The PDK used here is ASAP7 with modified .lib files: the timing, capacitance and power values were changed, while the .lef, .gds and wire RC files are unchanged. All results below are for the modified .lib, and differ from what the original PDK gives.

<file path="config.mk">
export PLATFORM = asap7
export DESIGN_NAME = pe_array_ctrl
export DESIGN_NICKNAME = d
export VERILOG_FILES = /design/src/rtl/pe_array_ctrl.sv
export SDC_FILE = /design/constraint.sdc
export NUM_CORES = 1
export LEC_CHECK = 0
export ABC_AREA = 0
export CAP_MARGIN = 20
export CORE_ASPECT_RATIO = 1.75
export CORE_MARGIN = 1
export CORE_UTILIZATION = 50
export CORNER = TC
export DETAILED_ROUTE_END_ITERATION = 16
export DONT_BUFFER_PORTS = 1
export HOLD_SLACK_MARGIN = 8.0
export PLACE_DENSITY = 0.7
export SYNTH_ARGS = -nofsm -noshare
export SYNTH_HDL_FRONTEND = slang
export SYNTH_SLANG_ARGS = --single-unit
export TC_NLDM_LIB_FILES = /design/modified/asap7sc7p5t_AO_RVT_TT_nldm_211120.lib /design/modified/asap7sc7p5t_INVBUF_RVT_TT_nldm_220122.lib /design/modified/asap7sc7p5t_OA_RVT_TT_nldm_211120.lib /design/modified/asap7sc7p5t_SIMPLE_RVT_TT_nldm_211120.lib /design/modified/asap7sc7p5t_SEQ_RVT_TT_nldm_220123.lib
</file>
<file path="constraint.sdc">
# times in ps, capacitances in fF
create_clock -name clk -period 280 [get_ports clk]
set_input_delay 42 -clock clk [delete_from_list [all_inputs] [get_ports clk]]
set_output_delay 42 -clock clk [all_outputs]
set_load 1 [all_outputs]
</file>
<file path="src/rtl/pe_array_ctrl.sv">
// rtl/pe_array_ctrl.sv - Kernel-load, row-stream and drain sequencer for the 3x3 PE array
module pe_array_ctrl #(
   parameter int INPUTS_MAC    = 6,
   parameter int COLS_MAC      = 4,
   parameter int ARRAY_LATENCY = 3,
   parameter int ROW_W         = 8
) (
   input  logic              clk,
   input  logic              rst,
   input  logic              start,
   input  logic [ROW_W-1:0]  num_rows,
   input  logic [7:0]        kernel_in [0:8],
   output logic              busy,
   output logic              done,
   output logic              err,
   output logic              rd_en,
   output logic [ROW_W-1:0]  rd_addr,
   input  logic [7:0]        rd_data [0:INPUTS_MAC-1],
   output logic              write_kernel,
   output logic [7:0]        weights [0:8],
   output logic [7:0]        inputs_mac [0:INPUTS_MAC-1],
   output logic              out_valid,
   output logic [ROW_W-1:0]  out_row
);

   typedef enum logic [2:0] {
      S_IDLE,
      S_LOAD_K,
      S_STREAM,
      S_DRAIN,
      S_DONE
   } state_t;

   localparam logic [ROW_W-1:0] ROW_ONE   = ROW_W'(1);
   localparam logic [ROW_W-1:0] ROW_TWO   = ROW_W'(2);
   localparam logic [ROW_W-1:0] ROW_THREE = ROW_W'(3);

   // The array produces INPUTS_MAC-2 window columns; any other pairing is a build error.
   generate
      if (COLS_MAC != INPUTS_MAC - 2) begin : g_cols_check
         $error("pe_array_ctrl: COLS_MAC must equal INPUTS_MAC-2");
      end
   endgenerate

   state_t             r_state;
   logic [ROW_W-1:0]   r_num_rows;
   logic               r_rd_en_d;
   logic [ROW_W-1:0]   r_rd_addr_d;
   logic               r_tag_v   [0:ARRAY_LATENCY-1];
   logic [ROW_W-1:0]   r_tag_idx [0:ARRAY_LATENCY-1];

   logic               w_tag_in_v;
   logic [ROW_W-1:0]   w_tag_in_idx;
   logic               w_last_out;

   // A row that lands on inputs_mac completes a 3-row window once it is the third row or later.
   assign w_tag_in_v   = r_rd_en_d && (r_rd_addr_d >= ROW_TWO);
   assign w_tag_in_idx = r_rd_addr_d - ROW_TWO;
   assign w_last_out   = out_valid && (out_row == (r_num_rows - ROW_THREE));

   // Run sequencer: start handshake, kernel load strobe and row-buffer read addressing.
   always_ff @(posedge clk or negedge rst) begin
      if (!rst) begin
         r_state      <= S_IDLE;
         r_num_rows   <= '0;
         busy         <= 1'b0;
         done         <= 1'b0;
         err          <= 1'b0;
         rd_en        <= 1'b0;
         rd_addr      <= '0;
         write_kernel <= 1'b0;
         for (int i = 0; i < 9; i++) begin
            weights[i] <= 8'd0;
         end
      end else begin
         case (r_state)
            S_IDLE: begin
               done <= 1'b0;
               if (start) begin
                  r_num_rows <= num_rows;
                  for (int i = 0; i < 9; i++) begin
                     weights[i] <= kernel_in[i];
                  end
                  if (num_rows < ROW_THREE) begin
                     // Fewer rows than the kernel height: nothing to compute, report at once.
                     err     <= 1'b1;
                     done    <= 1'b1;
                     r_state <= S_DONE;
                  end else begin
                     err          <= 1'b0;
                     busy         <= 1'b1;
                     write_kernel <= 1'b1;
                     r_state      <= S_LOAD_K;
                  end
               end
            end
            S_LOAD_K: begin
               write_kernel <= 1'b0;
               rd_en        <= 1'b1;
               rd_addr      <= '0;
               r_state      <= S_STREAM;
            end
            S_STREAM: begin
               if (rd_addr == (r_num_rows - ROW_ONE)) begin
                  rd_en   <= 1'b0;
                  r_state <= S_DRAIN;
               end else begin
                  rd_addr <= rd_addr + ROW_ONE;
               end
            end
            S_DRAIN: begin
               // Finish once the last output row has been flagged to the array consumer.
               if (w_last_out) begin
                  busy    <= 1'b0;
                  done    <= 1'b1;
                  r_state <= S_DONE;
               end
            end
            S_DONE: begin
               done    <= 1'b0;
               r_state <= S_IDLE;
            end
            default: begin
               r_state <= S_IDLE;
            end
         endcase
      end
   end

   // Data path: register read data (or zero rows) into the array and track window results.
   always_ff @(posedge clk or negedge rst) begin
      if (!rst) begin
         r_rd_en_d   <= 1'b0;
         r_rd_addr_d <= '0;
         out_valid   <= 1'b0;
         out_row     <= '0;
         for (int p = 0; p < INPUTS_MAC; p++) begin
            inputs_mac[p] <= 8'd0;
         end
         for (int i = 0; i < ARRAY_LATENCY; i++) begin
            r_tag_v[i]   <= 1'b0;
            r_tag_idx[i] <= '0;
         end
      end else begin
         r_rd_en_d   <= rd_en;
         r_rd_addr_d <= rd_addr;
         for (int p = 0; p < INPUTS_MAC; p++) begin
            inputs_mac[p] <= r_rd_en_d ? rd_data[p] : 8'd0;
         end
         r_tag_v[0]   <= w_tag_in_v;
         r_tag_idx[0] <= w_tag_in_v ? w_tag_in_idx : '0;
         for (int i = 1; i < ARRAY_LATENCY; i++) begin
            r_tag_v[i]   <= r_tag_v[i-1];
            r_tag_idx[i] <= r_tag_idx[i-1];
         end
         out_valid <= r_tag_v[ARRAY_LATENCY-1];
         out_row   <= r_tag_v[ARRAY_LATENCY-1] ? r_tag_idx[ARRAY_LATENCY-1] : '0;
      end
   end

endmodule
</file>
<file path="asap7_excerpts/config.mk">
# Excerpt of asap7/config.mk
# A value set with ?= is a default, which the design's own settings replace.
export DONT_USE_CELLS          = *x1p*_ASAP7* *xp*_ASAP7*
export DONT_USE_CELLS          += SDF* ICG*
export PLACE_DENSITY ?= 0.60
export MIN_ROUTING_LAYER       ?= M2
export MIN_CLK_ROUTING_LAYER   ?= M4
export MAX_ROUTING_LAYER       ?= M7
</file>
<file path="asap7_excerpts/tech.lef">
# Excerpt of asap7/lef/asap7_tech_1x_201209.lef
LAYER M1
  TYPE ROUTING ;
  DIRECTION VERTICAL ;
  PITCH 0.036 ;
  WIDTH 0.018 ;
END M1
LAYER M2
  TYPE ROUTING ;
  DIRECTION HORIZONTAL ;
  WIDTH 0.018 ;
  PITCH 0.045 0.036 ;
END M2
LAYER M3
  TYPE ROUTING ;
  DIRECTION VERTICAL ;
  PITCH 0.036 ;
  WIDTH 0.018 ;
END M3
LAYER M4
  TYPE ROUTING ;
  DIRECTION HORIZONTAL ;
  PITCH 0.048 ;
  WIDTH 0.024 ;
END M4
LAYER M5
  TYPE ROUTING ;
  DIRECTION VERTICAL ;
  PITCH 0.048 ;
  WIDTH 0.024 ;
END M5
LAYER M6
  TYPE ROUTING ;
  DIRECTION HORIZONTAL ;
  PITCH 0.064 ;
  WIDTH 0.032 ;
END M6
LAYER M7
  TYPE ROUTING ;
  DIRECTION VERTICAL ;
  PITCH 0.064 ;
  WIDTH 0.032 ;
  TYPE ROUTING ;
  DIRECTION VERTICAL ;
END M7
# Excerpt of asap7/lef/asap7sc7p5t_28_R_1x_220121a.lef
SITE asap7sc7p5t
  CLASS CORE ;
  SIZE 0.054 BY 0.270 ;
END asap7sc7p5t
</file>
<file path="asap7_excerpts/setRC.tcl">
# Excerpt of asap7/setRC.tcl
# kohm/um and fF/um, for estimates until the routed wires are extracted.
set_layer_rc -layer M2 -resistance 4.62311E-02 -capacitance 1.84542E-01
set_layer_rc -layer M3 -resistance 3.63251E-02 -capacitance 1.53955E-01
set_layer_rc -layer M4 -resistance 2.03083E-02 -capacitance 1.89434E-01
set_layer_rc -layer M5 -resistance 1.93005E-02 -capacitance 1.71593E-01
set_layer_rc -layer M6 -resistance 1.18619E-02 -capacitance 1.76146E-01
set_layer_rc -layer M7 -resistance 1.25311E-02 -capacitance 1.47030E-01
set_wire_rc -signal -resistance 3.23151E-02 -capacitance 1.73323E-01
set_wire_rc -clock -resistance 5.13971E-02 -capacitance 1.44549E-01
</file>
<file path="asap7_excerpts/modified/cells.lib">
/* Modified .lib (not the original ASAP7 values) */
/* Excerpt of the modified library that the flow read. It holds, for a selection of cell families,
   the type with the most total area after synthesis of the first run. Some cells of the worst setup
   path after synthesis of the first run are included. Some of that path's arcs have their delay
   table, with only the index points near the path's slews and loads. Where several tables fit an
   arc's edges, the slowest sets its delay; tables that set no delay on this path are left out.
   Further tables are examples, with their first few index points only. Units and nominal
   conditions, the same in each file, are given once. Everything else is left out. */
/* /design/modified/asap7sc7p5t_AO_RVT_TT_nldm_211120.lib (modified) */
library (asap7sc7p5t_AO_RVT_TT_nldm_211120) {
  delay_model : table_lookup;
  capacitive_load_unit (1,ff);
  leakage_power_unit : "1pW";
  time_unit : "1ps";
  voltage_unit : "1V";
  input_threshold_pct_fall : 50;
  input_threshold_pct_rise : 50;
  nom_voltage : 0.7;
  output_threshold_pct_fall : 50;
  output_threshold_pct_rise : 50;
  slew_lower_threshold_pct_fall : 10;
  slew_lower_threshold_pct_rise : 10;
  slew_upper_threshold_pct_fall : 90;
  slew_upper_threshold_pct_rise : 90;
  lu_table_template (delay_template_7x7_x1) {
    variable_1 : input_net_transition;
    variable_2 : total_output_net_capacitance;
  }
  cell (AO21x1_ASAP7_75t_R) {
    area : 0.08748;
    leakage_power () {
      value : 66.7332;
    }
    pin (Y) {
      direction : output;
      function : "(A1 * A2) + (B)";
    }
    pin (A1) {
      direction : input;
      capacitance : 0.633868;
    }
    pin (A2) {
      direction : input;
      capacitance : 0.649823;
    }
    pin (B) {
      direction : input;
      capacitance : 0.65064;
    }
  }
  cell (AO221x2_ASAP7_75t_R) {
    area : 0.16038;
    pin (Y) {
      direction : output;
      function : "(A1 * A2) + (B1 * B2) + (C)";
      timing () {
        related_pin : "A2";
        timing_sense : positive_unate;
        timing_type : combinational;
        when : "(A1 * !B1 * !B2 * !C)";
        cell_rise (delay_template_7x7_x1) {
          index_1 ("20, 40");
          index_2 ("1.44, 2.88, 5.76");
          values ( \
            "42.6381, 47.7827, 56.3608", \
            "48.6066, 53.5966, 62.3253" \
          );
        }
      }
    }
    pin (A1) {
      direction : input;
      capacitance : 0.537339;
    }
    pin (A2) {
      direction : input;
      capacitance : 0.498333;
    }
    pin (B1) {
      direction : input;
      capacitance : 0.590017;
    }
    pin (B2) {
      direction : input;
      capacitance : 0.552576;
    }
    pin (C) {
      direction : input;
      capacitance : 0.548663;
    }
  }
}
/* /design/modified/asap7sc7p5t_INVBUF_RVT_TT_nldm_220122.lib (modified) */
library (asap7sc7p5t_INVBUF_RVT_TT_nldm_211120) {
  lu_table_template (delay_template_7x7_x1) {
    variable_1 : input_net_transition;
    variable_2 : total_output_net_capacitance;
  }
  power_lut_template (power_template_7x7_x1) {
    variable_1 : input_transition_time;
    variable_2 : total_output_net_capacitance;
  }
  cell (BUFx2_ASAP7_75t_R) {
    area : 0.0729;
    leakage_power () {
      value : 84.5841;
    }
    pin (Y) {
      direction : output;
      function : "A";
    }
    pin (A) {
      direction : input;
      capacitance : 0.609078;
    }
  }
  cell (BUFx6f_ASAP7_75t_R) {
    area : 0.1458;
    pin (Y) {
      direction : output;
      function : "A";
      timing () {
        related_pin : "A";
        timing_sense : positive_unate;
        timing_type : combinational;
        cell_rise (delay_template_7x7_x1) {
          index_1 ("5, 10, 20");
          index_2 ("5.76, 11.52");
          values ( \
            "18.3081, 22.8583", \
            "20.1549, 24.7116", \
            "23.6815, 28.2192" \
          );
        }
      }
    }
    pin (A) {
      direction : input;
      capacitance : 1.37127;
    }
  }
  cell (INVx1_ASAP7_75t_R) {
    area : 0.04374;
    leakage_power () {
      value : 22.5099;
    }
    pin (Y) {
      direction : output;
      function : "!A";
      timing () {
        related_pin : "A";
        timing_sense : negative_unate;
        timing_type : combinational;
        cell_rise (delay_template_7x7_x1) {
          index_1 ("5, 10, 20");
          index_2 ("0.72, 1.44, 2.88");
          values ( \
            "6.35458, 9.05395, 14.3295", \
            "8.00341, 10.6866, 15.9279", \
            "10.6657, 14.0471, 19.4714" \
          );
        }
      }
      internal_power () {
        related_pin : "A";
        rise_power (power_template_7x7_x1) {
          index_1 ("5, 10, 20");
          index_2 ("0.72, 1.44");
          values ( \
            "0.161696, 0.165927", \
            "0.154595, 0.158587", \
            "0.152105, 0.154628" \
          );
        }
      }
    }
    pin (A) {
      direction : input;
      capacitance : 0.867899;
    }
  }
}
/* /design/modified/asap7sc7p5t_OA_RVT_TT_nldm_211120.lib (modified) */
library (asap7sc7p5t_OA_RVT_TT_nldm_211120) {
  lu_table_template (delay_template_7x7_x1) {
    variable_1 : input_net_transition;
    variable_2 : total_output_net_capacitance;
  }
  cell (OA21x2_ASAP7_75t_R) {
    area : 0.10206;
    leakage_power () {
      value : 92.4674;
    }
    pin (Y) {
      direction : output;
      function : "(A1 * B) + (A2 * B)";
      timing () {
        related_pin : "A1";
        timing_sense : positive_unate;
        timing_type : combinational;
        cell_rise (delay_template_7x7_x1) {
          index_1 ("5, 10");
          index_2 ("1.44, 2.88");
          values ( \
            "16.1969, 19.0288", \
            "17.3647, 20.1947" \
          );
        }
      }
    }
    pin (A1) {
      direction : input;
      capacitance : 0.73773;
    }
    pin (A2) {
      direction : input;
      capacitance : 0.777905;
    }
    pin (B) {
      direction : input;
      capacitance : 0.76163;
    }
  }
}
/* /design/modified/asap7sc7p5t_SIMPLE_RVT_TT_nldm_211120.lib (modified) */
library (asap7sc7p5t_SIMPLE_RVT_TT_nldm_211120) {
  lu_table_template (delay_template_7x7_x1) {
    variable_1 : input_net_transition;
    variable_2 : total_output_net_capacitance;
  }
  power_lut_template (power_template_7x7_x1) {
    variable_1 : input_transition_time;
    variable_2 : total_output_net_capacitance;
  }
  cell (AND3x1_ASAP7_75t_R) {
    area : 0.08748;
    leakage_power () {
      value : 59.4484;
    }
    pin (Y) {
      direction : output;
      function : "(A * B * C)";
      internal_power () {
        related_pin : "C";
        rise_power (power_template_7x7_x1) {
          index_1 ("5, 10");
          index_2 ("0.72, 1.44");
          values ( \
            "0.174993, 0.182626", \
            "0.169238, 0.176522" \
          );
        }
      }
    }
    pin (A) {
      direction : input;
      capacitance : 0.619243;
    }
    pin (B) {
      direction : input;
      capacitance : 0.580666;
    }
    pin (C) {
      direction : input;
      capacitance : 0.579904;
    }
  }
  cell (AND5x1_ASAP7_75t_R) {
    area : 0.11664;
    pin (Y) {
      direction : output;
      function : "(A * B * C * D * E)";
      timing () {
        related_pin : "D";
        timing_sense : positive_unate;
        timing_type : combinational;
        cell_rise (delay_template_7x7_x1) {
          index_1 ("5, 10, 20");
          index_2 ("5.76, 11.52");
          values ( \
            "52.9266, 73.6325", \
            "53.8918, 74.5987", \
            "55.4776, 76.1938" \
          );
        }
      }
    }
    pin (A) {
      direction : input;
      capacitance : 0.541227;
    }
    pin (B) {
      direction : input;
      capacitance : 0.491045;
    }
    pin (C) {
      direction : input;
      capacitance : 0.490071;
    }
    pin (D) {
      direction : input;
      capacitance : 0.491582;
    }
    pin (E) {
      direction : input;
      capacitance : 0.530275;
    }
  }
  cell (NAND2x1_ASAP7_75t_R) {
    area : 0.08748;
    leakage_power () {
      value : 44.7054;
    }
    pin (Y) {
      direction : output;
      function : "(!A) + (!B)";
    }
    pin (A) {
      direction : input;
      capacitance : 1.11891;
    }
    pin (B) {
      direction : input;
      capacitance : 1.11907;
    }
  }
  cell (NAND2x2_ASAP7_75t_R) {
    area : 0.1458;
    pin (Y) {
      direction : output;
      function : "(!A) + (!B)";
      timing () {
        related_pin : "B";
        timing_sense : negative_unate;
        timing_type : combinational;
        cell_rise (delay_template_7x7_x1) {
          index_1 ("20, 40");
          index_2 ("2.88, 5.76");
          values ( \
            "12.1819, 16.417", \
            "16.3054, 21.6591" \
          );
        }
      }
    }
    pin (A) {
      direction : input;
      capacitance : 2.17192;
    }
    pin (B) {
      direction : input;
      capacitance : 2.30466;
    }
  }
  cell (NOR2x1_ASAP7_75t_R) {
    area : 0.08748;
    leakage_power () {
      value : 56.6233;
    }
    pin (Y) {
      direction : output;
      function : "(!A * !B)";
    }
    pin (A) {
      direction : input;
      capacitance : 0.941278;
    }
    pin (B) {
      direction : input;
      capacitance : 0.956149;
    }
  }
  cell (NOR3x1_ASAP7_75t_R) {
    area : 0.16038;
    pin (Y) {
      direction : output;
      function : "(!A * !B * !C)";
      timing () {
        related_pin : "C";
        timing_sense : negative_unate;
        timing_type : combinational;
        cell_fall (delay_template_7x7_x1) {
          index_1 ("10, 20");
          index_2 ("0.72, 1.44, 2.88");
          values ( \
            "11.9406, 14.2473, 18.713", \
            "15.0072, 17.3355, 21.7191" \
          );
        }
      }
    }
    pin (A) {
      direction : input;
      capacitance : 1.23689;
    }
    pin (B) {
      direction : input;
      capacitance : 1.20152;
    }
    pin (C) {
      direction : input;
      capacitance : 1.16109;
    }
  }
  cell (OR3x1_ASAP7_75t_R) {
    area : 0.08748;
    leakage_power () {
      value : 70.1384;
    }
    pin (Y) {
      direction : output;
      function : "(A) + (B) + (C)";
    }
    pin (A) {
      direction : input;
      capacitance : 0.774877;
    }
    pin (B) {
      direction : input;
      capacitance : 0.724511;
    }
    pin (C) {
      direction : input;
      capacitance : 0.724886;
    }
  }
  cell (OR5x1_ASAP7_75t_R) {
    area : 0.11664;
    pin (Y) {
      direction : output;
      function : "(A) + (B) + (C) + (D) + (E)";
      timing () {
        related_pin : "E";
        timing_sense : positive_unate;
        timing_type : combinational;
        cell_fall (delay_template_7x7_x1) {
          index_1 ("5, 10, 20");
          index_2 ("1.44, 2.88, 5.76");
          values ( \
            "39.4888, 45.2115, 54.5852", \
            "40.3303, 46.0862, 55.4565", \
            "41.8233, 47.5744, 56.9433" \
          );
        }
      }
    }
    pin (A) {
      direction : input;
      capacitance : 0.676826;
    }
    pin (B) {
      direction : input;
      capacitance : 0.615264;
    }
    pin (C) {
      direction : input;
      capacitance : 0.613088;
    }
    pin (D) {
      direction : input;
      capacitance : 0.613913;
    }
    pin (E) {
      direction : input;
      capacitance : 0.662787;
    }
  }
  cell (TIEHIx1_ASAP7_75t_R) {
    area : 0.04374;
    leakage_power () {
      value : 0.412112;
    }
    pin (H) {
      direction : output;
      function : "1";
    }
  }
  cell (XNOR2x2_ASAP7_75t_R) {
    area : 0.16038;
    leakage_power () {
      value : 179.768;
    }
    pin (Y) {
      direction : output;
      function : "(A * B) + (!A * !B)";
      timing () {
        related_pin : "A";
        timing_sense : positive_unate;
        timing_type : combinational;
        when : "B";
        cell_rise (delay_template_7x7_x1) {
          index_1 ("5, 10, 20");
          index_2 ("1.44, 2.88, 5.76");
          values ( \
            "15.8643, 18.5416, 23.1395", \
            "16.7008, 19.3777, 23.9765", \
            "18.3294, 20.9975, 25.5792" \
          );
        }
      }
    }
    pin (A) {
      direction : input;
      capacitance : 1.32281;
    }
    pin (B) {
      direction : input;
      capacitance : 1.27887;
    }
  }
}
/* /design/modified/asap7sc7p5t_SEQ_RVT_TT_nldm_220123.lib (modified) */
library (asap7sc7p5t_SEQ_RVT_TT_nldm_220123) {
  lu_table_template (delay_template_7x7) {
    variable_1 : input_net_transition;
    variable_2 : total_output_net_capacitance;
  }
  power_lut_template (passive_power_template_7x1) {
    variable_1 : input_transition_time;
  }
  cell (DFFASRHQNx1_ASAP7_75t_R) {
    area : 0.37908;
    leakage_power () {
      value : 121.193;
    }
    pin (QN) {
      direction : output;
      function : "IQN";
      timing () {
        related_pin : "CLK";
        timing_sense : non_unate;
        timing_type : rising_edge;
        cell_rise (delay_template_7x7) {
          index_1 ("5, 10");
          index_2 ("0.72, 1.44");
          values ( \
            "32.823, 36.1425", \
            "33.9268, 37.2452" \
          );
        }
      }
    }
    pin (CLK) {
      direction : input;
      capacitance : 0.430496;
      internal_power () {
        when : "(!D * !RESETN * !SETN * !QN)";
        rise_power (passive_power_template_7x1) {
          index_1 ("5, 10");
          values ( \
            "0.328427, 0.324853" \
          );
        }
      }
    }
    pin (D) {
      direction : input;
      capacitance : 0.522361;
    }
    pin (RESETN) {
      direction : input;
      capacitance : 0.688005;
    }
    pin (SETN) {
      direction : input;
      capacitance : 1.00389;
    }
    ff (IQN,IQNN) {
      clear : "!SETN";
      clocked_on : "CLK";
      next_state : "!D";
      preset : "!RESETN";
    }
  }
}
</file>
# results with the modified .lib
======== After elaboration in Yosys (flattened, before gate mapping) ========
Cells that the tools add are included.
storage, ports and cells
  bits in registers ....................... 189
operators by class
  muxes and demuxes ....................... 26
  eq/ne operators ......................... 11
  reduce and logical (&&, ||, !) cells .... 14
  $lt $le $gt $ge ......................... 2
  add/sub/neg operators ................... 4
operator list
  operator             number
  $mux 8               9
  $eq 8x8->1           2
  $pmux 8 s2           1
  $sub 8x2->8 const B  2
  $mux 3               4
  $pmux 3 s4           1
  $ne 2x2->1 const B   5
  $add 8x1->8 const B  1
  $ge 8x2->1 const B   1
  $lt 8x2->1 const B   1
  $reduce_and 2->1     4
  $sub 8x1->8 const B  1
  $mux 1               7
  $eq 3x2->1 const B   2
  $pmux 1 s2           3
  $reduce_and 3->1     2
  $reduce_bool 2->1    3
  $reduce_and 4->1     1
  $eq 3x1->1 const B   1
  $eq 3x3->1 const B   1
  $logic_not 3->1      1
  $pmux 1 s3           1
  $reduce_bool 3->1    1
  $logic_and 1x1->1    2

======== Depth between registers and ports, before layout ========
Gate-level depths: netlist of the first run.
  depth in word-level cells ............... 5
  gate-level depth with buffers ........... 7

======== Worst setup path after synthesis of the first run ========
No wires, ideal clock.
  path type ............................... flip-flop to flip-flop
  start point ............................. reg r_num_rows[2]
  end point ............................... reg rd_addr[2]
  slack ................................... 18.6 ps
  stages on the path, launching flop included .. 8
  period minus slack after synthesis ...... 261.4 ps
  arrival ................................. 246.7 ps
  library setup time ...................... 14.7 ps
  cells stage by stage .................... DFFASRHQNx1 BUFx6f AND3x4 AND5x1 NOR3x1 OR5x1 NAND2x2 AO221x2
on the way
  word-level cells in the longest chain between the ends .. 4
ends and longest elaborated chain
  item                        RTL line  source
  start: declaration          46        logic [ROW_W-1:0] r_num_rows;
  start signal: assignment    80        r_num_rows <= num_rows;
  $sub 8x1->8                 104       if (rd_addr == (r_num_rows - ROW_ONE)) begin
  $eq 8x8->1                  104
  $ne 2x2->1 (no line)        --
  $reduce_and 2->1 (no line)  --
  end signal: assignment      108       rd_addr <= rd_addr + ROW_ONE;
  end: declaration            17        output logic [ROW_W-1:0] rd_addr,
Every way passes these cells.
A chain may end at the register's enable or synchronous reset.

======== Worst setup path in the final report of the first run ========
  start point ............................. reg r_state[0]
  end point ............................... reg weights[43] (netlist bit)
on the way
  word-level cells in the longest chain between the ends .. 2
ends and longest elaborated chain
  item                            RTL line  source
  start: declaration              45        state_t r_state;
  start signal: assignment        64        r_state <= S_IDLE;
  start signal: assignment        88        r_state <= S_DONE;
  start signal: assignment        93        r_state <= S_LOAD_K;
  $logic_not 3->1                 76        case (r_state)
  $reduce_and 2->1 (no line)      --
  end signal: indexed assignment  82        weights[i] <= kernel_in[i];
  end: declaration                20        output logic [7:0] weights [0:8],
Every way passes these cells.

======== The excerpt's cells in the synthesized netlist of the first run ========
instances and area
  cell              number  area (um^2)
  DFFASRHQNx1       189     71.646
  INVx1             177     7.742
  AND3x1            85      7.436
  AO21x1            82      7.173
  BUFx2             34      2.479
  XNOR2x2           10      1.604
  NOR2x1            17      1.487
  OA21x2            12      1.225
  AO221x2           6       0.962
  NAND2x1           10      0.875
  OR3x1             10      0.875
  BUFx6f            4       0.583
  AND5x1            3       0.350
  NOR3x1            1       0.160
  NAND2x2           1       0.146
  OR5x1             1       0.117
  TIEHIx1           1       0.044
  other types (21)  121     12.801
  all cells         764     117.704

======== Slew, load and delay along the worst setup path after synthesis of the first run ========
No wires, ideal clock.
launch
  path type ............................... flip-flop to flip-flop
  clock arrival at the launching flip-flop .. 0.0 ps
arcs
  cell         arc      edge in and out  slew at the input (ps)  load (fF)  cell delay (ps)
  DFFASRHQNx1  CLK->QN  rise->rise       0.0                     1.37       34.7
  BUFx6f       A->Y     rise->rise       16.4                    6.95       23.3
  AND3x4       B->Y     rise->rise       15.6                    4.87       28.9
  AND5x1       D->Y     rise->rise       16.8                    1.11       38.2
  NOR3x1       C->Y     rise->fall       17.6                    1.40       16.5
  OR5x1        E->Y     fall->fall       18.8                    3.67       50.0
  NAND2x2      B->Y     fall->rise       28.9                    3.63       15.2
  AO221x2      A2->Y    rise->rise       21.4                    0.52       39.8
end of the path
  arrival ................................. 246.7 ps
  data required time ...................... 265.3 ps
  slack ................................... 18.6 ps

# results with the modified .lib
==> qor.yml, run 1 <==
global_routing:
  grt.overflow.total: 0
  grt_usage: 0.109
  grt_pass1_vias: 7909
  grt_pass1_wl_um: 4090
  grt_max_degree: 190
power_and_ir_drop:
  peakVddDrop_mv: 4.20
  p_per_area_mw_per_mm2: 8390
  power.leakage_nw: 77.6
detailed_routing:
  wl_per_cell_um: 2.07
  wl_um: 3210
  drt_iter0_drc: 277
  num_vias: 9571
  dr.pass1.iters: 4
  avgViaCountPerCell: 6.17
  drc_errors: 0
  ant_nets: 0
logic_synthesis:
  ys_types: 38
  synthCells: 764
  postSynth.asyncResetShare: 1.00
  ys.flop_type: "DFFASRHQNx1"
  syn_area_per_cell_um2: 0.154
  netlist_top_cells_area: "DFFASRHQNx1 61%, INVx1 6.6%, AND3x1 6.3%, AO21x1 6.1%, AND2x2 4.6%"
  ys_warn_count: 1
  syn_area_um2: 118
  yosysTopAreaCellShare: 0.609
  ys_seq_area_frac: 0.609
  synth_top_area_cell: "DFFASRHQNx1"
  synth-seq-cells: 189
floorplan:
  die_h_um: 22.3
  coreArea_um2: 231
  die_w_um: 13.6
  initial_utilization: 0.510
  fp.dieArea_um2: 303
  ios: 273
  rows: 74
placement:
  dp_hpwl_um: 1840
  gp_congestion: 0.569
  placed_cells_incl_taps: 1073
  io_buffers: 0
clock_tree:
  clk_latency_ps: 101
  cts_tree: "done"
  cts_buffers: 17
  htreeDepth: 4
  cts.clk_slew.worst_paths_ps: 20
  clockBufferDepth: 2
  clkSinkCount: 189
  cts_root_buffer: "BUFx4"
layout:
  final_cell_mix: "440 x BUFx2, 189 x DFFASRHQNx1, 189 x TIEHIx1"
  final_common_cell: "BUFx2"
  diodes: 0
  multi_input_area_um2: 34.8
  drive_above_1_share: 0.433
  nets: 1520
  regArea_um2: 71.6
  post-route-util: 0.724
  fin_cells: 1550
  syn_to_final_growth_pct: 42.0
  fillers: 905
worst_setup_path:
  cp-end-kind: "flip-flop"
  critPathMaxFanout: 58
  cp_data_arrival_time_ps: 362
  worstSetupPathType: "flip-flop to flip-flop"
  crit_required_ps: 364
  path_cells: "AND3x1 -> BUFx6f -> AND3x1 -> BUFx2 -> AO21x1 -> BUFx2"
  slowest_delay_ps: 59
  cp_slowest_cell: "DFFASRHQNx1"
  start_kind: "flip-flop"
sta:
  hold_viol: 0
  fin_skew_ps: 8.07
  setup_viol: 0
  min_period_over_period: 0.991
  max_slew_margin: 0.592
  max_freq_mhz: 3600
  post-route-min-period_ps: 277
  worst_pin_slew_ps: 130
  drv_slew: 0
worst_hold_path:
  hp-class: "primary input to flip-flop"
outcome:
  outcome: "completed"
run:
  maxCapViolations: 0
## worst max-delay path: cells and delay by family (launching register included)
| family | cells | cell delay, ps |
|---|---|---|
| compound gates | 1 | 19 |
| buf+inv | 3 | 95 |
| flops | 1 | 59 |
| simple gates | 2 | 73 |
## state kept, by name, indices dropped and copies added, names as in the netlist
name          flops
r_rd_addr_d       8
r_tag_v           3
out_valid         1
r_rd_en_d         1
err               1
done              1
inputs_mac       48
out_row           8
busy              1
write_kernel      1
r_state           3
weights          72
rd_addr           8
rd_en             1
r_tag_idx        24
r_num_rows        8
## kinds of logic after synthesis
group                     Yosys count  share of synthesized area
AOI/OAI and AO/OA                 120                      0.102
xor gates and xnor gates           20                     0.0273
buffers and inverters             220                     0.0953
DFF                               189                      0.609
other                               1                   0.000372
and+or+nand+nor                   214                      0.166
## per-stage QoR
step	total power [W]	area [um2]	setup slack (ps)	TNS [ps]	hold WS (ps)
2_1_floorplan	0.000578	126	18.6	0	28.5
3_3_place_gp	0.000571	128	10.9	0	31.8
3_5_place_dp	0.000571	128	7.69	0	31.9
4_1_cts	0.00136	150	3.17	0	-39.0
5_1_grt	0.00144	167	-3.11	-13.2	5.03
6_report	0.00140	167	2.53	0	11.2
## worst paths after layout
kind | from | to | slack (ps) | depth (start not counted)
min in group asynchronous | rst | weights[14]$_DFFE_PN0P_ | 30 | 5
max | r_state[0]$_DFFE_PN0P_ | weights[43]$_DFFE_PN0P_ | 3 | 6
min | start | r_num_rows[7]$_DFFE_PN0P_ | 11 | 4
min reg2reg | r_tag_idx[8]$_DFF_PN0_ | r_tag_idx[0]$_DFF_PN0_ | 26 | 1
max reg2reg | r_state[0]$_DFFE_PN0P_ | weights[43]$_DFFE_PN0P_ | 3 | 6
max in group asynchronous | rst | weights[61]$_DFFE_PN0P_ | 191 | 5
## power by group
group          switching (W)  internal [W]
Combinational      0.0000573     0.0000577
Clock               0.000308      0.000442
Sequential                 0      0.000537
Total               0.000366       0.00104
## cell usage after synthesis (3+ instances only)
library cell and n:
DFFASRHQNx1 189, INVx1 177, AND3x1 85, AO21x1 82, AND2x2 62, BUFx2 34, NOR2x1 17, OA21x2 12
NAND2x1 10, OR3x1 10, XNOR2x2 10, XOR2x2 10, OR2x2 7, AND4x1 6, AO221x2 6, OR4x1 6
AOI21x1 5, BUFx6f 4, AND5x1 3, AO32x1 3, AOI22x1 3
## cell type report
| type | instances | area share |
|---|---|---|
| sequential | 189 | 0.429 |
| multi-input combinational | 354 | 0.208 |
| timing repair buffer | 459 | 0.208 |
| tie | 189 | 0.0495 |
| inverter | 179 | 0.0470 |
| clock buffer | 23 | 0.0285 |
| tap | 148 | 0.0258 |
| clock inverter | 9 | 0.00427 |
## per-layer routing
layer | up-vias | global-route usage | wire, um
M7 | - | 0 | 0
M4 | 166 | 0.0474 | 440
M2 | 5054 | 0.194 | 854
M3 | 922 | 0.244 | 1720
M1 | 3429 | - | -
M6 | 0 | 0 | 0
M5 | 0 | 0.0472 | 188
## what timing repair did
action / 4_1_cts / 5_1_grt
setup buffers: 0 / 1
hold buffers: 222 / 220
endpoints found under the hold margin: 324 / 122
endpoints found under the setup margin: 0 / 6
(Power assumes the default switching activity.)
==> inputs of run 2 (changes only) <==
- CORE_MARGIN: 1 -> 1.5
- CTS_BUF_LIST: not set -> BUFx8_ASAP7_75t_R
# results with the modified .lib
==> qor.yml, run 2 (same netlist as run 1, synthesis figures left out) <==
outcome:
  outcome: "completed"
detailed_routing:
  ant_nets: 0  # unchanged
  num_vias: 8829  # -7.8%
  drt_iter0_drc: 275  # -0.72%
  avgViaCountPerCell: 6.27  # +1.6%
  drc_errors: 0  # unchanged
  wl_per_cell_um: 2.21  # +7.0%
  wl_um: 3120  # -2.8%
  dr.pass1.iters: 4  # unchanged
layout:
  syn_to_final_growth_pct: 32.4
  post-route-util: 0.675  # -0.0490
  final_cell_mix: "299 x BUFx2, 189 x DFFASRHQNx1, 189 x TIEHIx1"
  fillers: 973  # +7.5%
  fin_cells: 1408  # -9.2%
  largestRegisters: "weights x72, inputs_mac x48, r_tag_idx x24"
  nets: 1378  # -9.3%
  largest_register_ffs: 72  # unchanged
  final_common_cell: "BUFx2"
  diodes: 0  # unchanged
  drive_above_1_share: 0.369  # -0.0639
  largest_register: "weights"
sta:
  max_freq_mhz: 3650  # +1.3%
  max_slew_margin: 0.493  # -0.0996
  tns_ps: 0  # unchanged
  post-route-min-period_ps: 274  # -3.53 ps
  worst_pin_slew_ps: 162  # +31.9 ps
  setup_viol: 0  # unchanged
  hold_ws_ps: 12.6  # +1.42 ps
  drv_slew: 0  # unchanged
  rsz0062_at_grt: "false"
  hold_viol: 0  # unchanged
  min_period_over_period: 0.978  # -0.0126
  fin_skew_ps: 6.05  # -2.02 ps
global_routing:
  grt_usage: 0.101  # -0.00821
  grt_pass1_wl_um: 4260  # +3.9%
  grt_use_m2: 0.191  # -0.00343
  grt.busiest_layer: "M3"
  use_m3: 0.222  # -0.0225
  grt_max_degree: 190  # unchanged
  grt.overflow.total: 0  # unchanged
  m4_usage: 0.0424  # -0.00493
  grt_pass1_vias: 7781  # -1.6%
clock_tree:
  clk_latency_ps: 73  # -28 ps
  clkSinkCount: 189  # unchanged
  htreeDepth: 4  # unchanged
  clockBufferDepth: 2  # unchanged
  cts_tree: "done"
  cts_buffers: 17  # unchanged
  cts_root_buffer: "BUFx8"
  cts.clk_slew.worst_paths_ps: 20  # about the same
power_and_ir_drop:
  peakVddDrop_mv: 3.93  # -6.4%
  p_per_area_mw_per_mm2: 8010  # -4.5%
  power.leakage_nw: 66.9  # -14%
floorplan:
  ios: 273  # unchanged
  coreArea_um2: 231  # unchanged
  rows: 74  # unchanged
  die_h_um: 23.3  # +4.5%
  fp.dieArea_um2: 340  # +12%
  initial_utilization: 0.510  # unchanged
  die_w_um: 14.6  # +7.4%
worst_setup_path:
  crit_required_ps: 338  # -26 ps
  crit_start: "r_num_rows[1]$_DFFE_PN0P_"
  critPathMaxFanout: 7  # -88%
  worstSetupPathType: "flip-flop to flip-flop"
  start_kind: "flip-flop"
  r2r-start: "r_num_rows[1]$_DFFE_PN0P_"
  cp_data_arrival_time_ps: 332  # -29 ps
  cp-end-kind: "flip-flop"
worst_hold_path:
  hp-class: "primary input to flip-flop"
  hp-start: "kernel_in[9]"
placement:
  placed_cells_incl_taps: 1073  # unchanged
  dp_hpwl_um: 1970  # +7.0%
  io_buffers: 0  # unchanged
  gp_congestion: 0.568  # -0.11%
run:
  maxCapViolations: 0  # unchanged
[run 2: cell count changes in the layout (fill, tap and decap cells not counted)]
cell / previous run / this run
BUFx10: 16 / 1
BUFx16f: 3 / 0
BUFx2: 440 / 299
BUFx4: 1 / 0
BUFx6f: 6 / 2
BUFx8: 2 / 22
INVx2: 3 / 2
INVx3: 3 / 5
INVx4: 1 / 2
[run 2: worst max-delay path: stages (launching register included)]
cell	delay, ps
DFFASRHQNx1	55
AND3x4	35
AND5x1	39
NOR3x1	18
OR5x1	51
NAND2x2	17
AO221x2	41
[run 2: path summary, 6_finish.rpt]
check                                      endpoint  cells past startpoint  slack [ps]
setup / recovery             rd_addr[1]$_DFFE_PN0P_                      6           6
hold / removal               weights[9]$_DFFE_PN0P_                      3          13
setup reg to reg             rd_addr[1]$_DFFE_PN0P_                      6           6
hold reg to reg             r_tag_idx[13]$_DFF_PN0_                      1          28
max in group asynchronous   weights[15]$_DFFE_PN0P_                      3         195
min in group asynchronous  inputs_mac[19]$_DFF_PN0_                      3          22
[run 2: power breakdown]
group,total [W],switching [W],internal [W]
logic,0.0000924,0.0000474,0.0000449
registers,0.000537,0,0.000537
clock network,0.000619,0.000291,0.000329
[run 2: area by class of cell]
cell class	instances	area [um2]	share of cell area
sequential	189	71.6	0.460
multi-input combinational	354	34.8	0.223
timing repair buffer	317	24.4	0.157
tie	189	8.27	0.0530
inverter	179	7.86	0.0504
tap	148	4.32	0.0277
clock buffer	21	3.67	0.0236
clock inverter	11	0.889	0.00571
[run 2: stage by stage]
stage | worst slack (ps) | cell area, um2 | power, W
final | 6.06 | 156 | 0.00125
after global routing | 0.0498 | 156 | 0.00128
after floorplan | 18.6 | 126 | 0.000578
after detailed placement | 8.23 | 128 | 0.000571
after CTS | 4.30 | 149 | 0.00122
after global placement | 11.0 | 128 | 0.000571
[run 2: what timing repair did]
action / CTS / global route
setup buffers: 0 / 1
setup endpoints to repair: 0 / 6
hold buffers: 223 / 77
endpoints found under the hold margin: 320 / 102
[run 2: metal layers]
layer,part of all wire,wire [um]
M2,0.28,857
M3,0.53,1640
M4,0.14,425
M5,0.063,195
M6,0,0
M7,0,0
==> inputs of run 3 (changes only) <==
- MAX_ROUTING_LAYER: not set -> M5
- clock period: 280 -> 269 ps (I/O delays scaled with it)
# results with the modified .lib
==> qor.yml, run 3 (same netlist as run 1, synthesis figures left out) <==
power_and_ir_drop:
  peakVddDrop_mv: 4.35  # +11%
  p_per_area_mw_per_mm2: 7950  # -0.81%
  p_seq_frac: 0.449  # +0.019
  power_frac_comb: 0.077  # +0.003
  swShare: 0.283  # +0.0128
  pwr-share-clk: 0.474  # -0.022
  switching_power_w: 0.000353  # +4.5%
  power.leakage_nw: 68.2  # +1.9%
  internal-power_w: 0.000893  # -2.0%
detailed_routing:
  drt_iter0_drc: 268  # -2.5%
  wl_um: 3090  # -0.93%
  dr.pass1.iters: 4  # unchanged
  ant_nets: 0  # unchanged
  wl_m3_um: 1610  # -1.8%
  wl_per_cell_um: 2.17  # -2.1%
  num_vias: 8987  # +1.8%
  wl_m4_um: 415  # -2.4%
  m2_length_um: 859  # +0.23%
  drc_errors: 0  # unchanged
  avgViaCountPerCell: 6.31  # +0.58%
sta:
  max_freq_mhz: 3680  # +0.74%
  fin_ws_ps: -2.94  # -8.99 ps
  drv_slew: 0  # unchanged
  rsz0062_at_grt: "true"
  max_slew_margin: 0.460  # -0.0328
  hold_viol: 0  # unchanged
  post-route-min-period_ps: 272  # -2.01 ps
  min_period_over_period: 1.01  # +0.0325
  fin_skew_ps: 6.33  # +0.276 ps
  tns_ps: -11.8  # -11.8 ps
  worst_pin_slew_ps: 173  # +10.5 ps
  setup_viol: 6  # +6
layout:
  post-route-cell-area_um2: 157  # +0.61%
  diodes: 0  # unchanged
  final_cell_mix: "311 x BUFx2, 189 x DFFASRHQNx1, 189 x TIEHIx1"
  fillers: 980  # +0.72%
  post-route-util: 0.679  # +0.00410
  final_common_cell: "BUFx2"
  nets: 1395  # +1.2%
  largest_register_ffs: 72  # unchanged
  largestRegisters: "weights x72, inputs_mac x48, r_tag_idx x24"
  largest_register: "weights"
  drive_above_1_share: 0.378  # +0.00918
  syn_to_final_growth_pct: 33.2
clock_tree:
  clk_latency_ps: 74  # about the same
  clkSinkCount: 189  # unchanged
  htreeDepth: 4  # unchanged
  cts_buffers: 17  # unchanged
  cts_root_buffer: "BUFx8"
  clockBufferDepth: 2  # unchanged
  cts_tree: "done"
  cts.clk_slew.worst_paths_ps: 20  # about the same
outcome:
  violations: "setup timing"
  outcome: "finished, violations left"
worst_setup_path:
  worstSetupPathType: "flip-flop to flip-flop"
  cp-end-kind: "flip-flop"
  cp_data_arrival_time_ps: 331  # about the same
  crit_required_ps: 328  # -10 ps
  critPathMaxFanout: 7  # unchanged
  start_kind: "flip-flop"
floorplan:
  initial_utilization: 0.510  # unchanged
  die_w_um: 14.6  # unchanged
  ios: 273  # unchanged
  die_h_um: 23.3  # unchanged
  rows: 74  # unchanged
  fp.dieArea_um2: 340  # unchanged
  coreArea_um2: 231  # unchanged
worst_hold_path:
  hp-class: "primary input to flip-flop"
global_routing:
  grt_usage: 0.129  # +0.0275
  grt_pass1_vias: 7694  # -1.1%
  grt_pass1_wl_um: 4180  # -1.9%
  grt.overflow.total: 0  # unchanged
  grt_max_degree: 190  # unchanged
placement:
  dp_hpwl_um: 1960  # -0.57%
  io_buffers: 0  # unchanged
  gp_congestion: 0.610  # +7.4%
  postPlaceCellArea_um2: 129  # +0.36%
run:
  maxCapViolations: 0  # unchanged
==> run 3: changes by cell type in the layout (fill, tap and decap cells not counted), moves of 3 or more <==
| cell | change |
|---|---|
| BUFx2 | +12 |
| INVx2 | +4 |
| BUFx8 | -4 |
| INVx3 | +3 |
| BUFx3 | +4 |
==> run 3: metrics by stage <==
step	hold slack [ps]	setup slack (ps)	power, W	instances
2_1_floorplan	26.8	7.61	0.000602	952
3_3_place_gp	31.8	3.00	0.000595	1077
3_5_place_dp	31.7	0.782	0.000595	1077
4_1_cts	-12.6	0.185	0.00122	1332
5_1_grt	10.3	-7.05	0.00128	1425
6_report	15.1	-2.94	0.00125	1425
==> run 3: cell type report <==
cell class	instances	area (um2)	share of cell area
clock inverter	15	1.09	0.00697
sequential	189	71.6	0.457
timing repair buffer	334	25.8	0.165
multi-input combinational	354	34.8	0.222
tap	148	4.32	0.0275
tie	189	8.27	0.0527
inverter	179	7.87	0.0502
clock buffer	17	2.97	0.0190
==> run 3: what timing repair did <==
action	4_1_cts	5_1_grt
hold endpoints to repair	320	87
endpoints found under the setup margin	6	6
hold buffers	223	89
setup buffers	0	2
pin swaps	3	5
==> run 3: power groups by stage <==
stage	Combinational, W	Sequential (W)	Clock (W)
final	0.0000965	0.000559	0.000591
after global routing	0.000102	0.000558	0.000623
after CTS	0.0000672	0.000559	0.000596
after detailed placement	0.0000182	0.000576	0
after global placement	0.0000182	0.000576	0
after floorplan	0.0000253	0.000577	0
==> run 3: per-layer routing <==
metal	GRT usage	vias to the layer above	part of all wire
M5	0.0467	0	0.066
M4	0.0400	173	0.13
M7	-	-	0
M1	-	3179	-
M3	0.212	875	0.52
M6	-	0	0
M2	0.184	4760	0.28
==> run 3: path summary, 6_finish.rpt <==
path                                         start                   endpoint  slack (ps)  depth (start not counted)
max                         rd_addr[0]$_DFFE_PN0P_     rd_addr[1]$_DFFE_PN0P_          -3                          6
min                                          start  r_num_rows[5]$_DFFE_PN0P_          15                          3
max reg2reg                 rd_addr[0]$_DFFE_PN0P_     rd_addr[1]$_DFFE_PN0P_          -3                          6
min reg2reg                r_tag_idx[22]$_DFF_PN0_    r_tag_idx[14]$_DFF_PN0_          27                          1
max in group asynchronous                      rst       out_row[7]$_DFF_PN0_          79                          4
min in group asynchronous                      rst   inputs_mac[47]$_DFF_PN0_          20                          3
==> run 3: worst max-delay path, stage by stage, from the launching register on <==
cell and delay (ps):
DFFASRHQNx1 54, OR2x2 27, OR3x1 23, AO32x1 42, OR5x1 50, NAND2x2 18
AO221x2 41
